`src/rtl/subsys_boot_seq.sv`:
```
// subsys_boot_seq: APB master that reads the fuse word, programs IOMUX and
// walks the subsystem out of reset with a timed hold before enable.
module subsys_boot_seq #(
    parameter int ADDR_WIDTH = 32,
    parameter int DATA_WIDTH = 32,
    parameter int RST_HOLD   = 16,
    parameter int TIMEOUT    = 64
) (
    input  logic                  PCLK,
    input  logic                  PRESETn,
    input  logic                  start,
    output logic                  busy,
    output logic                  done,
    output logic                  error,
    output logic [15:0]           fuse_q,
    output logic [ADDR_WIDTH-1:0] PADDR,
    output logic [DATA_WIDTH-1:0] PWDATA,
    output logic                  PWRITE,
    output logic                  PSEL,
    output logic                  PENABLE,
    input  logic [DATA_WIDTH-1:0] PRDATA,
    input  logic                  PREADY
);
    typedef enum logic [2:0] {IDLE, SETUP, ACCESS, HOLD, DONE, ERR} state_t;

    localparam logic [7:0] HOLD_LAST = 8'(RST_HOLD - 1);
    localparam logic [7:0] TMO_LAST  = 8'(TIMEOUT - 1);

    state_t                state_q, state_d;
    logic [1:0]            op_q, op_d;
    logic [7:0]            tmo_q, tmo_d, hold_q, hold_d;
    logic [15:0]           fuse_d;
    logic                  xfer_d;
    logic [ADDR_WIDTH-1:0] addr_d;
    logic [DATA_WIDTH-1:0] wdata_d;
    logic                  unused_prdata;

    assign unused_prdata = ^PRDATA;

    always_comb begin
        state_d = state_q;
        op_d    = op_q;
        tmo_d   = tmo_q;
        hold_d  = hold_q;
        fuse_d  = fuse_q;
        unique case (state_q)
            IDLE, DONE, ERR: begin
                state_d = start ? SETUP : state_q;
                op_d    = start ? 2'd0 : op_q;
            end
            SETUP: state_d = ACCESS;
            ACCESS: begin
                if (PREADY) begin
                    fuse_d  = (op_q == 2'd0) ? PRDATA[15:0] : fuse_q;
                    state_d = (op_q == 2'd2) ? HOLD : (op_q == 2'd3) ? DONE : SETUP;
                    op_d    = op_q + 2'd1;
                    hold_d  = 8'd0;
                end else if (tmo_q == TMO_LAST) begin
                    state_d = ERR;
                end else begin
                    tmo_d = tmo_q + 8'd1;
                end
            end
            HOLD: begin
                state_d = (hold_q == HOLD_LAST) ? SETUP : HOLD;
                hold_d  = hold_q + 8'd1;
            end
            default: state_d = IDLE;
        endcase
        tmo_d = (state_d == SETUP) ? 8'd0 : tmo_d;
    end

    // APB outputs are registered from the next state so they line up with it.
    assign xfer_d  = (state_d == SETUP) || (state_d == ACCESS);
    assign addr_d  = (op_d == 2'd0) ? ADDR_WIDTH'(12) : (op_d == 2'd1) ? ADDR_WIDTH'(8) : '0;
    assign wdata_d = (op_d == 2'd1) ? DATA_WIDTH'(fuse_d[3:0]) :
                     (op_d == 2'd2) ? DATA_WIDTH'(2) : DATA_WIDTH'(1);

    always_ff @(posedge PCLK or negedge PRESETn) begin
        if (!PRESETn) begin
            state_q <= IDLE;
            op_q    <= 2'd0;
            tmo_q   <= 8'd0;
            hold_q  <= 8'd0;
            fuse_q  <= 16'd0;
            busy    <= 1'b0;
            done    <= 1'b0;
            error   <= 1'b0;
            PSEL    <= 1'b0;
            PENABLE <= 1'b0;
            PWRITE  <= 1'b0;
            PADDR   <= '0;
            PWDATA  <= '0;
        end else begin
            state_q <= state_d;
            op_q    <= op_d;
            tmo_q   <= tmo_d;
            hold_q  <= hold_d;
            fuse_q  <= fuse_d;
            busy    <= xfer_d || (state_d == HOLD);
            done    <= state_d == DONE;
            error   <= state_d == ERR;
            PSEL    <= xfer_d;
            PENABLE <= state_d == ACCESS;
            PWRITE  <= xfer_d && (op_d != 2'd0);
            PADDR   <= xfer_d ? addr_d : '0;
            PWDATA  <= (xfer_d && (op_d != 2'd0)) ? wdata_d : '0;
        end
    end
endmodule

```
`config.mk`:
```
export PLATFORM = ihp-sg13g2
export DESIGN_NAME = subsys_boot_seq
export DESIGN_NICKNAME = d
export VERILOG_FILES = /design/src/rtl/subsys_boot_seq.sv
export SDC_FILE = /design/constraint.sdc
export NUM_CORES = 1
export LEC_CHECK = 0
export BUFFER_PORTS_ARGS = -buffer_cell sg13g2_buf_2
export CAP_MARGIN = 20
export CORE_ASPECT_RATIO = 1.75
export CORE_MARGIN = 20
export CORE_UTILIZATION = 35
export DETAILED_ROUTE_END_ITERATION = 12
export PLACE_DENSITY = 0.72
export SLEW_MARGIN = 20
export SYNTH_ARGS = -nofsm -noshare
export SYNTH_HDL_FRONTEND = slang
export SYNTH_SLANG_ARGS = --single-unit
```
`constraint.sdc`:
```
create_clock -name PCLK -period 2.4 [get_ports PCLK]
set_clock_uncertainty 0.15 [all_clocks]
set_input_delay 0.36 -clock PCLK [delete_from_list [all_inputs] [get_ports PCLK]]
set_output_delay 0.36 -clock PCLK [all_outputs]
set_load 0.02 [all_outputs]
```
# == Word level (Yosys, flattened, before mapping) ==
# Index checks and enable logic that the tools add are counted.
# word_totals
wordCells,74
out_inout_bits,86
inputBits,36
regBits,51
# op_classes
muxes,25
eq_ne,19
reduce_logical,13
add_sub_neg,3
# ops
cell,count
$mux W8,5
$mux W4,8
$add A8 B1 Y8 const B,2
$pmux W8 S2,1
$mux W3,5
$eq A3 B2 Y1 const B,4
$eq A3 B3 Y1 const B,4
$pmux W3 S4,1
$eq A8 B4 Y1 const B,1
$eq A8 B6 Y1 const B,1
$mux W2,4
$eq A2 B2 Y1 const B,3
$eq A3 B1 Y1 const B,2
$reduce_and A3 Y1,2
$reduce_bool A2 Y1,3
$logic_not A2 Y1,2
$ne A2 B1 Y1 const B,2
$pmux W2 S2,1
$logic_not A3 Y1,1
$reduce_or A3 Y1,1
$add A2 B1 Y2 const B,1
$eq A2 B1 Y1 const B,1
$logic_or A1 B1 Y1,2
$ne A2 B2 Y1 const B,1
2 further kinds,2

# == Longest topological paths before layout ==
# Gate-level depths: netlist (run 1).
# logic_depth
depth_word,9
mapped_depth,8
depth_no_buf,6

# == Worst setup path before layout (run 1) ==
# Ideal clock, no wire load.
# synth_path
path_type,input to register
from,input PREADY
to,register fuse_q[1]
path_slack_ns,0.918
setup_time_ns,0.119
required_time_ns,2.131
stages,6
path_buffers,2
arrival_ns,1.213
path_cell_list,nand2b_1 nor2_1 nand3_1 buf_1 buf_2 mux2_1
# synth_via
elab_chain_cells,2
# synth_rtl
item,line,source
from (decl),22,input logic PREADY
$mux W4,53,if (PREADY) begin
$mux W4,46,unique case (state_q)
via fuse_d[1],32,logic [15:0] fuse_d;
to (signal assigned),99,fuse_q <= fuse_d;
to (decl),15,"output logic [15:0] fuse_q,"
# The timed path passes the listed nets, and every way through them passes these cells.
# A chain may end at the register's enable or synchronous reset.

# == Final worst setup path (run 1) ==
# layout_path
from,register tmo_q[0]
to,register PWDATA[1]
# layout_via
elab_chain_cells,8
# layout_rtl
item,line,source
from (decl),31,"logic [7:0] tmo_q, tmo_d, hold_q, hold_d;"
from (signal assigned),97,tmo_q <= tmo_d;
$eq A8 B6 Y1 (*),58,end else if (tmo_q == TMO_LAST) begin
$mux W3 (*),58,
$mux W3 (*),53,
$pmux W3 S4 (*),46,
$eq A3 B1 Y1 / $eq A3 B2 Y1 (equally long branches),74,assign xfer_d = (state_d == SETUP) || (state_d == ACCESS);
$logic_or A1 B1 Y1 (*),74,
$logic_and A1 B1 Y1 (*),107,PWDATA <= (xfer_d && (op_d != 2'd0)) ? wdata_d : '0;
$mux W4 (*),107,
to (signal assigned),107,
to (decl),17,"output logic [DATA_WIDTH-1:0] PWDATA,"
# Mark *: on every way between the ends. The rest lies on a longest branch, timed or not.

==> results of run 1 <==
==> critical path, delay by kind of cell, from the launching register on <==
| family | cells | cell delay [ns] |
|---|---|---|
| DFF | 1 | 0.22 |
| AOI/OAI and AO/OA | 3 | 0.68 |
| and+or+nand+nor | 3 | 0.54 |
==> final cells by class <==
class	count	area [um2]	share of cell area [%]
repair buffers	61	532	10.3
multi-input cells	138	1480	28.9
clock inverters	7	38.1	0.741
clock buffers	9	212	4.13
inverters	10	54.4	1.06
flip-flops and latches	49	2400	46.7
tie cells	58	421	8.19
==> kinds of logic (layout without fill, tap and decap cells) <==
| logic type | after synthesis | count (layout) | synth area share [%] |
|---|---|---|---|
| AO/OA/AOI/OAI | 19 | 19 | 4.72 |
| XOR/XNOR | 12 | 12 | 3.91 |
| buffers and inverters | 76 | 87 | 12.7 |
| AND/OR/NAND/NOR | 91 | 91 | 18.2 |
| flip-flops | 49 | 49 | 53.8 |
| other | 1 | 58 | 0.163 |
| multiplexers | 16 | 16 | 6.51 |
==> how the worst max path moves through the flow <==
stage,startpoint,to,cells after the start
6_report,tmo_q[0]$_DFFE_PN0P_,PWDATA[1]$_DFF_PN0_,6
3_3_place_gp,PREADY,PWDATA[1]$_DFF_PN0_,7
3_5_place_dp,PREADY,fuse_q[5]$_DFFE_PN0P_,7
4_1_cts,tmo_q[0]$_DFFE_PN0P_,PWDATA[1]$_DFF_PN0_,6
5_1_grt,tmo_q[0]$_DFFE_PN0P_,PWDATA[0]$_DFF_PN0_,6
2_1_floorplan,PREADY,fuse_q[1]$_DFF_PN0_,6
==> synth_stat cells <==
| cell | n | area share, % |
|---|---|---|
| buf_1 | 60 | 9.8 |
| dfrbpq_1 | 49 | 54 |
| nor2_1 | 23 | 3.7 |
| nand2_1 | 17 | 2.8 |
| mux2_1 | 16 | 6.5 |
| inv_1 | 10 | 1.2 |
| nand2b_1 | 9 | 1.8 |
| nand3_1 | 9 | 1.8 |
| nor4_1 | 9 | 2.2 |
| o21ai_1 | 8 | 1.6 |
| xor2_1 | 7 | 2.3 |
| nor2b_1 | 6 | 1.2 |
| a221oi_1 | 5 | 1.6 |
| nor3_1 | 5 | 1.0 |
| xnor2_1 | 5 | 1.6 |
| and2_1 | 4 | 0.81 |
| buf_4 | 4 | 1.3 |
| a21oi_1 | 3 | 0.61 |
| buf_2 | 2 | 0.41 |
| nand4_1 | 2 | 0.49 |
| or3_1 | 2 | 0.57 |
| or4_1 | 2 | 0.65 |
| a21o_1 | 1 | 0.28 |
| a21oi_2 | 1 | 0.33 |
| a22oi_1 | 1 | 0.24 |
| and3_1 | 1 | 0.28 |
| nor3_2 | 1 | 0.37 |
| or4_2 | 1 | 0.37 |
| tielo | 1 | 0.16 |
==> layer usage <==
layer	global-route usage, %	vias to the layer above	routed length, um
Metal1	-	940	-
Metal2	12.6	800	4300
Metal3	7.93	38	3870
Metal4	0.196	0	200
Metal5	0	-	0
==> flip-flops by register name (all words and copies together) (netlist names), 2 cells and up <==
name / count
tmo_q: 8
fuse_q: 16
hold_q: 8
PADDR: 2
op_q: 2
state_q: 3
PWDATA: 4
==> layout by cell type (no fill, tap or decap), types with 6 or more instances in the layout <==
cell type  count
tielo         58
nor2b_1        6
nand2b_1       9
dfrbpq_1      49
buf_1         12
inv_1         17
nand3_1        9
buf_8          9
nor4_1         9
nand2_1       17
nor2_1        23
o21ai_1        8
mux2_1        16
buf_2         49
xor2_1         7
==> per-stage QoR <==
step	power, mW	area [um2]
final	2.98	5140
after global routing	3.15	5140
after CTS	3.00	5140
after detailed placement	2.52	4890
after global placement	2.50	4890
after floorplan	2.25	4870
==> power by group through the flow <==
| stage | Clock (mW) | Sequential [mW] | Combinational, mW |
|---|---|---|---|
| floorplan | 0 | 1.71 | 0.543 |
| global placement | 0 | 1.61 | 0.887 |
| detailed placement | 0 | 1.62 | 0.903 |
| CTS | 0.489 | 1.61 | 0.909 |
| global route | 0.522 | 1.63 | 1.00 |
| finish | 0.477 | 1.60 | 0.898 |
==> flow_metrics.env, run 1 <==
export IMPL_status="finished clean"
export IMPL_tap_cells=0
export IMPL_cp_max_fo=8
export IMPL_dp_cells=316
export IMPL_comb_power_share_pct=30.1
export IMPL_postSynthRegisterBits=49
export IMPL_route_detailed_drc=0
export IMPL_yosys_warnings=1
export IMPL_pwr_share_clk_pct=16.0
export IMPL_vias=1778
export IMPL_ys_seq_area_share_pct=53.8
export IMPL_finalWorstSetupSlack_ns=0.691
export IMPL_dp_slack_ns=0.630
export IMPL_first_pass_iters=4
export IMPL_end_kind="flop"
export IMPL_drv_fanout=0
export IMPL_cp_slowest_stage_delay_ns=0.35
export IMPL_reg2reg_depth=6
export IMPL_die_h_um=189
export IMPL_synth_cell_types=29
export IMPL_maxCapViolCount=0
export IMPL_fp_dieW_um=125
export IMPL_crit_slowest_cell="a221oi_1"
export IMPL_area_growth_pct=15.3
export IMPL_rrSetupSlack_ns=0.69
export IMPL_vdd_ir_drop_max_v=0.00167
export IMPL_r2r_start="tmo_q[0]$_DFFE_PN0P_"
export IMPL_crit_arrival_ns=1.60
export IMPL_min_to="tmo_q[2]$_DFFE_PN0P_"
export IMPL_fill_cells=755
export IMPL_start_kind="flop"
export IMPL_clkSlewWorstSetupHoldPaths_ns=0.03
export IMPL_synth_avg_cell_area_um2=16.9
export IMPL_clock_sinks=49
export IMPL_grt_pass1_vias=1930
export IMPL_antenna_cells=0
export IMPL_numCtsBuffers=9
export IMPL_hold_viol=0
export IMPL_power_switching_mw=0.831
export IMPL_grt_max_degree=9
export IMPL_cts_setup_buffers=0
export IMPL_syn_inst=264
export IMPL_hold_class="reg2reg"
export IMPL_start_util_pct=36.5
export IMPL_worstPathCellList="nand3_1 -> or4_1 -> a221oi_1 -> a221oi_1 -> a21oi_2 -> nor3_1"
export IMPL_min_from="tmo_q[2]$_DFFE_PN0P_"
export IMPL_io_pins=122
export IMPL_place_port_buffers=47
export IMPL_clk_latency_ns=0.17
export IMPL_gp_congestion=0.572
export IMPL_hpwl_um=6940
export IMPL_power_per_cell_area_mw_per_mm2=579
export IMPL_cts_tree="done"
export IMPL_swShare_pct=27.9
export IMPL_cpMostUsedCell="a221oi_1"
export IMPL_syn_cell_area_mm2=0.00446
export IMPL_drtIter0Drc=90
export IMPL_cts_resized=0
export IMPL_setup_tns_final_ns=0
export IMPL_core_region_area_mm2=0.0122
export IMPL_fin_nets=363
export IMPL_period_share_pct=71.2
export IMPL_timing_rr_end="PWDATA[1]$_DFF_PN0_"
export IMPL_rows=38
export IMPL_worstMarginPinSlew_ns=0.503
export IMPL_internal_power_mw=2.15
export IMPL_cts_hold_buf=0
export IMPL_min_period_ns=1.71
export IMPL_viasPerCell=5.36
export IMPL_setup_violations=0
export IMPL_crit_required_ns=2.30
export IMPL_antenna_found_initial=0
export IMPL_hold_depth=2
export IMPL_htree_levels=3
export IMPL_rsz0062_at_grt="false"
export IMPL_ant_nets=0
export IMPL_whs_ns=0.157
export IMPL_grt_pass1_wl_um=12900
export IMPL_cts_root_buf="buf_8"
export IMPL_dieArea_mm2=0.0237
export IMPL_grtUsageTotal_pct=5.03
export IMPL_total_leakage_power_nw=464
export IMPL_clock_fmax_mhz=585
export IMPL_post_drt_wl_per_cell_um=25.2
export IMPL_cts_path_max_buffers=2
export IMPL_fin_cells=332
export IMPL_path_class="reg2reg"
export IMPL_share_seq_of_total_power_pct=53.9
export IMPL_finalMaxSlewViolations=0
export IMPL_max_slew_margin_pct=80.0
export IMPL_drive_gt1_share_pct=18.4
export IMPL_final_util_pct=42.1
export IMPL_grt_overflow=0
export IMPL_drt_total_wl_um=8370
(Power assumes the default switching activity.)
==> inputs of run 2 (changes only) <==
==> constraint.sdc (replaced) <==
create_clock -name PCLK -period 1.7 [get_ports PCLK]
set_clock_uncertainty 0.15 [all_clocks]
set_input_delay 0.255 -clock PCLK [delete_from_list [all_inputs] [get_ports PCLK]]
set_output_delay 0.255 -clock PCLK [all_outputs]
set_load 0.02 [all_outputs]
==> flow_metrics.env, run 2 (synthesis gave the netlist of run 1 again) <==
export IMPL_status="finished clean"
export IMPL_cts_tree="done"
export IMPL_crit_buf_inv=1
export IMPL_hold_depth=2
export IMPL_top_regs="fuse_q x16, hold_q x8, tmo_q x8"
export IMPL_tap_cells=0
export IMPL_crit_arrival_ns=1.44
export IMPL_place_port_buffers=47
export IMPL_cts_root_buf="buf_8"
export IMPL_maxCapViolCount=0
export IMPL_area_growth_pct=17.3
export IMPL_cp_top_family="simple AND/OR/NAND/NOR gates"
export IMPL_largest_register="fuse_q"
export IMPL_core_region_area_mm2=0.0122
export IMPL_min_period_ns=1.54
export IMPL_grtUsageTotal_pct=5.02
export IMPL_gp_congestion=0.567
export IMPL_antenna_found_initial=0
export IMPL_grt_max_degree=9
export IMPL_drive_gt1_share_pct=19.0
export IMPL_cp_slowest_stage_delay_ns=0.25
export IMPL_worstMarginPinSlew_ns=0.218
export IMPL_multi_input_area_mm2=0.00150
export IMPL_fin_nets=373
export IMPL_fp_dieW_um=125
export IMPL_final_util_pct=42.9
export IMPL_clock_fmax_mhz=651
export IMPL_clk_latency_ns=0.17
export IMPL_io_pins=122
export IMPL_rsz0062_at_grt="false"
export IMPL_ant_nets=0
export IMPL_antenna_cells=0
export IMPL_r2r_start="hold_q[4]$_DFFE_PN0P_"
export IMPL_cp_max_fo=8
export IMPL_cpMostUsedCell="a221oi_1"
export IMPL_grt_overflow=0
export IMPL_crit_slowest_cell="or4_2"
export IMPL_drt_total_wl_um=8400
export IMPL_clock_sinks=49
export IMPL_path_depth=7
export IMPL_worstPathCellList="or4_2 -> or4_1 -> a221oi_1 -> buf_2 -> a221oi_1 -> a21oi_2 -> nor3_1"
export IMPL_final_cell_mix="tielo (58), buf_2 (51), dfrbpq_1 (49)"
export IMPL_min_from="PRDATA[6]"
export IMPL_fill_cells=729
export IMPL_first_pass_iters=4
export IMPL_wl_metal2_um=4200
export IMPL_viasPerCell=5.21
export IMPL_path_class="reg2reg"
export IMPL_vias=1782
export IMPL_internal_power_mw=3.06
export IMPL_numCtsBuffers=9
export IMPL_rows=38
export IMPL_start_util_pct=36.5
export IMPL_dieArea_mm2=0.0237
export IMPL_grt_pass1_vias=1888
export IMPL_htree_levels=3
export IMPL_rrSetupSlack_ns=0.16
export IMPL_largest_reg_flops=16
export IMPL_swShare_pct=27.7
export IMPL_end_kind="flop"
export IMPL_setup_tns_final_ns=0
export IMPL_post_drt_wl_per_cell_um=24.6
export IMPL_cts_setup_buffers=0
export IMPL_pwr_share_clk_pct=16.0
export IMPL_period_share_pct=90.4
export IMPL_reg2reg_depth=7
export IMPL_drtIter0Drc=116
export IMPL_route_metal4_wl_um=286
export IMPL_hold_class="in2reg"
export IMPL_max_slew_margin_pct=91.3
export IMPL_hold_viol=0
export IMPL_power_per_cell_area_mw_per_mm2=808
export IMPL_finalMaxSlewViolations=0
export IMPL_grt_pass1_wl_um=12900
export IMPL_clkSlewWorstSetupHoldPaths_ns=0.03
export IMPL_whs_ns=0.123
export IMPL_crit_required_ns=1.60
export IMPL_share_seq_of_total_power_pct=53.9
export IMPL_dr_wl_metal3_um=3910
export IMPL_final_common_cell="tielo"
export IMPL_min_to="fuse_q[6]$_DFFE_PN0P_"
export IMPL_start_kind="flop"
export IMPL_seq_area_mm2=0.00240
export IMPL_vdd_ir_drop_max_v=0.00817
export IMPL_cts_path_max_buffers=2
export IMPL_timing_rr_end="PWDATA[1]$_DFF_PN0_"
export IMPL_die_h_um=189
export IMPL_drv_fanout=0
export IMPL_hpwl_um=6990
export IMPL_comb_power_share_pct=30.1
export IMPL_setup_violations=0
export IMPL_power_switching_mw=1.17
export IMPL_route_detailed_drc=0
export IMPL_total_leakage_power_nw=464
run 2: changes by cell type in the layout (fill, tap and decap cells not counted):
cell and change:
and2_2 +1, nor4_2 +1, buf_2 +2, nor4_1 -1, and2_1 -1, buf_1 +8
run 2: how the worst max path moves through the flow:
stage / end / start / slack (ns)
floorplan: PWDATA[1]$_DFF_PN0_ / hold_q[4]$_DFFE_PN0P_ / 0.26
global placement: PWDATA[1]$_DFF_PN0_ / hold_q[4]$_DFFE_PN0P_ / 0.13
detailed placement: tmo_q[0]$_DFFE_PN0P_ / tmo_q[0]$_DFFE_PN0P_ / 0.11
CTS: tmo_q[0]$_DFFE_PN0P_ / tmo_q[0]$_DFFE_PN0P_ / 0.11
global route: fuse_q[5]$_DFFE_PN0P_ / state_q[1]$_DFF_PN0_ / 0.03
finish: PWDATA[1]$_DFF_PN0_ / hold_q[4]$_DFFE_PN0P_ / 0.16
run 2: layout make-up:
| class | instances | area share [%] |
|---|---|---|
| tie | 58 | 8.05 |
| timing repair buffer | 71 | 11.6 |
| multi-input combinational | 138 | 28.6 |
| clock inverter | 7 | 0.728 |
| inverter | 10 | 1.04 |
| sequential | 49 | 45.9 |
| clock buffer | 9 | 4.06 |
run 2: power groups by stage:
stage | clock network (mW) | registers (mW) | logic (mW)
2_1_floorplan | 0 | 2.41 | 0.766
3_3_place_gp | 0 | 2.28 | 1.26
3_5_place_dp | 0 | 2.29 | 1.27
4_1_cts | 0.698 | 2.28 | 1.29
5_1_grt | 0.738 | 2.31 | 1.42
6_report | 0.676 | 2.28 | 1.27
run 2: layer usage:
| metal | track usage (%) | part of all wire (%) |
|---|---|---|
| Metal2 | 12.7 | 50 |
| Metal3 | 7.98 | 47 |
| Metal4 | 0 | 3.4 |
| Metal5 | 0 | 0 |
run 2: what timing repair did:
action	4_1_cts	5_1_grt
gates resized for setup	0	3
hold buffers	0	0
endpoints found under the setup margin	0	8
run 2: worst reg2reg max path, stage by stage (launching register included):
cell and delay [ns]:
dfrbpq_1 0.19, or4_2 0.25, or4_1 0.17, a221oi_1 0.19, buf_2 0.15, a221oi_1 0.07
a21oi_2 0.17, nor3_1 0.08
run 2: metrics by stage:
stage                     cells  total power [mW]  setup WS (ns)  area (um2)
after floorplan             321              3.17          0.265        4870
after global placement      326              3.55          0.126        4970
after detailed placement    326              3.57          0.111        4970
after CTS                   342              4.27          0.107        5220
after global routing        342              4.47         0.0328        5230
final                       342              4.23          0.163        5230
==> inputs of run 3 (changes only) <==
--- a/config.mk
+++ b/config.mk
@@ -9,9 +9,9 @@
 export CAP_MARGIN = 20
 export CORE_ASPECT_RATIO = 1.75
 export CORE_MARGIN = 20
-export CORE_UTILIZATION = 35
+export CORE_UTILIZATION = 25
 export DETAILED_ROUTE_END_ITERATION = 12
-export PLACE_DENSITY = 0.72
+export PLACE_DENSITY = 0.57
 export SLEW_MARGIN = 20
 export SYNTH_ARGS = -nofsm -noshare
 export SYNTH_HDL_FRONTEND = slang
==> flow_metrics.env, run 3 (synthesis gave the netlist of run 1 again) <==
export IMPL_gp_congestion=0.566
export IMPL_grtUsageTotal_pct=4.13
export IMPL_final_common_cell="tielo"
export IMPL_final_cell_mix="tielo (58), buf_2 (51), dfrbpq_1 (49)"
export IMPL_cp_max_fo=8
export IMPL_end_kind="flop"
export IMPL_largest_reg_flops=16
export IMPL_cp_slowest_stage_delay_ns=0.25
export IMPL_cts_root_buf="buf_8"
export IMPL_route_detailed_drc=0
export IMPL_htree_levels=3
export IMPL_clkSlewWorstSetupHoldPaths_ns=0.03
export IMPL_start_util_pct=25.6
export IMPL_rsz0062_at_grt="false"
export IMPL_crit_buf_inv=1
export IMPL_clock_sinks=49
export IMPL_vdd_ir_drop_max_v=0.00918
export IMPL_antenna_cells=0
export IMPL_max_slew_margin_pct=88.0
export IMPL_seq_area_mm2=0.00240
export IMPL_fin_nets=379
export IMPL_clk_latency_ns=0.18
export IMPL_grt_max_degree=9
export IMPL_power_per_cell_area_mw_per_mm2=823
export IMPL_drive_gt1_share_pct=19.0
export IMPL_largest_register="fuse_q"
export IMPL_drv_fanout=0
export IMPL_antenna_found_initial=0
export IMPL_top_regs="fuse_q x16, hold_q x8, tmo_q x8"
export IMPL_grt_overflow=0
export IMPL_setup_violations=0
export IMPL_cts_path_max_buffers=2
export IMPL_worstMarginPinSlew_ns=0.302
export IMPL_path_class="reg2reg"
export IMPL_min_period_ns=1.52
export IMPL_post_drt_wl_per_cell_um=25.3
export IMPL_crit_slowest_cell="or4_2"
export IMPL_wl_metal2_um=4450
export IMPL_worstPathCellList="or4_2 -> or4_1 -> a221oi_1 -> buf_2 -> and2_1 -> o21ai_1"
export IMPL_fp_dieW_um=141
export IMPL_hpwl_um=7260
export IMPL_cp_top_family="simple AND/OR/NAND/NOR gates"
export IMPL_first_pass_iters=4
export IMPL_place_port_buffers=47
export IMPL_tap_cells=0
export IMPL_status="finished clean"
export IMPL_clock_fmax_mhz=657
export IMPL_period_share_pct=89.6
export IMPL_drt_total_wl_um=8820
export IMPL_io_pins=122
export IMPL_crit_arrival_ns=1.43
export IMPL_core_region_area_mm2=0.0174
export IMPL_crit_required_ns=1.60
export IMPL_hold_class="in2reg"
export IMPL_cts_tree="done"
export IMPL_viasPerCell=5.09
export IMPL_vias=1773
export IMPL_fin_area_mm2=0.00530
export IMPL_grt_pass1_wl_um=13500
export IMPL_start_kind="flop"
export IMPL_drtIter0Drc=89
export IMPL_ant_nets=0
export IMPL_multi_input_area_mm2=0.00150
export IMPL_setup_tns_final_ns=0
export IMPL_fill_cells=1196
export IMPL_maxCapViolCount=0
export IMPL_dr_wl_metal3_um=4290
export IMPL_hold_viol=0
export IMPL_total_leakage_power_nw=773
export IMPL_numCtsBuffers=9
export IMPL_dieArea_mm2=0.0305
export IMPL_die_h_um=217
export IMPL_route_metal4_wl_um=76
export IMPL_dpl_cell_area_mm2=0.00503
export IMPL_rows=46
export IMPL_area_growth_pct=18.8
export IMPL_finalMaxSlewViolations=0
export IMPL_grt_pass1_vias=1968
[run 3: cell types whose count changed in the layout (fill, tap and decap cells not counted), sizes merged]
cell / change
buf: +6
[run 3: final timing paths]
check	startpoint	end	slack [ns]	depth (start not counted)
max	hold_q[6]$_DFFE_PN0P_	tmo_q[0]$_DFFE_PN0P_	0.18	6
min	PRDATA[10]	fuse_q[10]$_DFFE_PN0P_	0.12	2
max reg2reg	hold_q[6]$_DFFE_PN0P_	tmo_q[0]$_DFFE_PN0P_	0.18	6
min reg2reg	tmo_q[2]$_DFFE_PN0P_	tmo_q[2]$_DFFE_PN0P_	0.15	2
max in group asynchronous	PRESETn	PADDR[3]$_DFF_PN0_	0.78	3
min in group asynchronous	PRESETn	done$_DFF_PN0_	0.16	1
[run 3: layout make-up]
cell class,instances,area share (%)
inverters,10,1.03
clock buffers,9,4.01
repair buffers,77,12.7
multi-input cells,138,28.2
tie cells,58,7.95
clock inverters,7,0.719
flip-flops and latches,49,45.3
[run 3: what timing repair did]
action,in CTS,in global routing
setup endpoints to repair,0,2
resized for setup,0,1
hold buffers,0,0
setup buffers,0,0
[run 3: stage by stage]
| step | worst slack (ns) | std cells | util (%) | hold slack, ns | power (mW) |
|---|---|---|---|---|---|
| after floorplan | 0.265 | 321 | - | 0.121 | 3.17 |
| after global placement | 0.146 | 332 | 28.9 | 0.133 | 3.68 |
| after detailed placement | 0.140 | 332 | 28.9 | 0.143 | 3.69 |
| after CTS | 0.146 | 348 | 30.3 | 0.107 | 4.40 |
| after global routing | 0.0190 | 348 | 30.4 | 0.0993 | 4.61 |
| final | 0.177 | 348 | 30.4 | 0.122 | 4.36 |
[run 3: power breakdown]
| group | switching, mW | internal (mW) |
|---|---|---|
| clock | 0.287 | 0.402 |
| combinational | 0.792 | 0.603 |
| sequential | 0.151 | 2.12 |
| total | 1.23 | 3.13 |
[run 3: metal layers]
| layer | vias to the layer above | share of wire, % | global-route usage [%] |
|---|---|---|---|
| Metal3 | 14 | 49 | 7.00 |
| Metal4 | 0 | 0.86 | 0 |
| Metal1 | 968 | - | - |
| Metal2 | 791 | 50 | 9.81 |
| Metal5 | - | 0 | 0 |
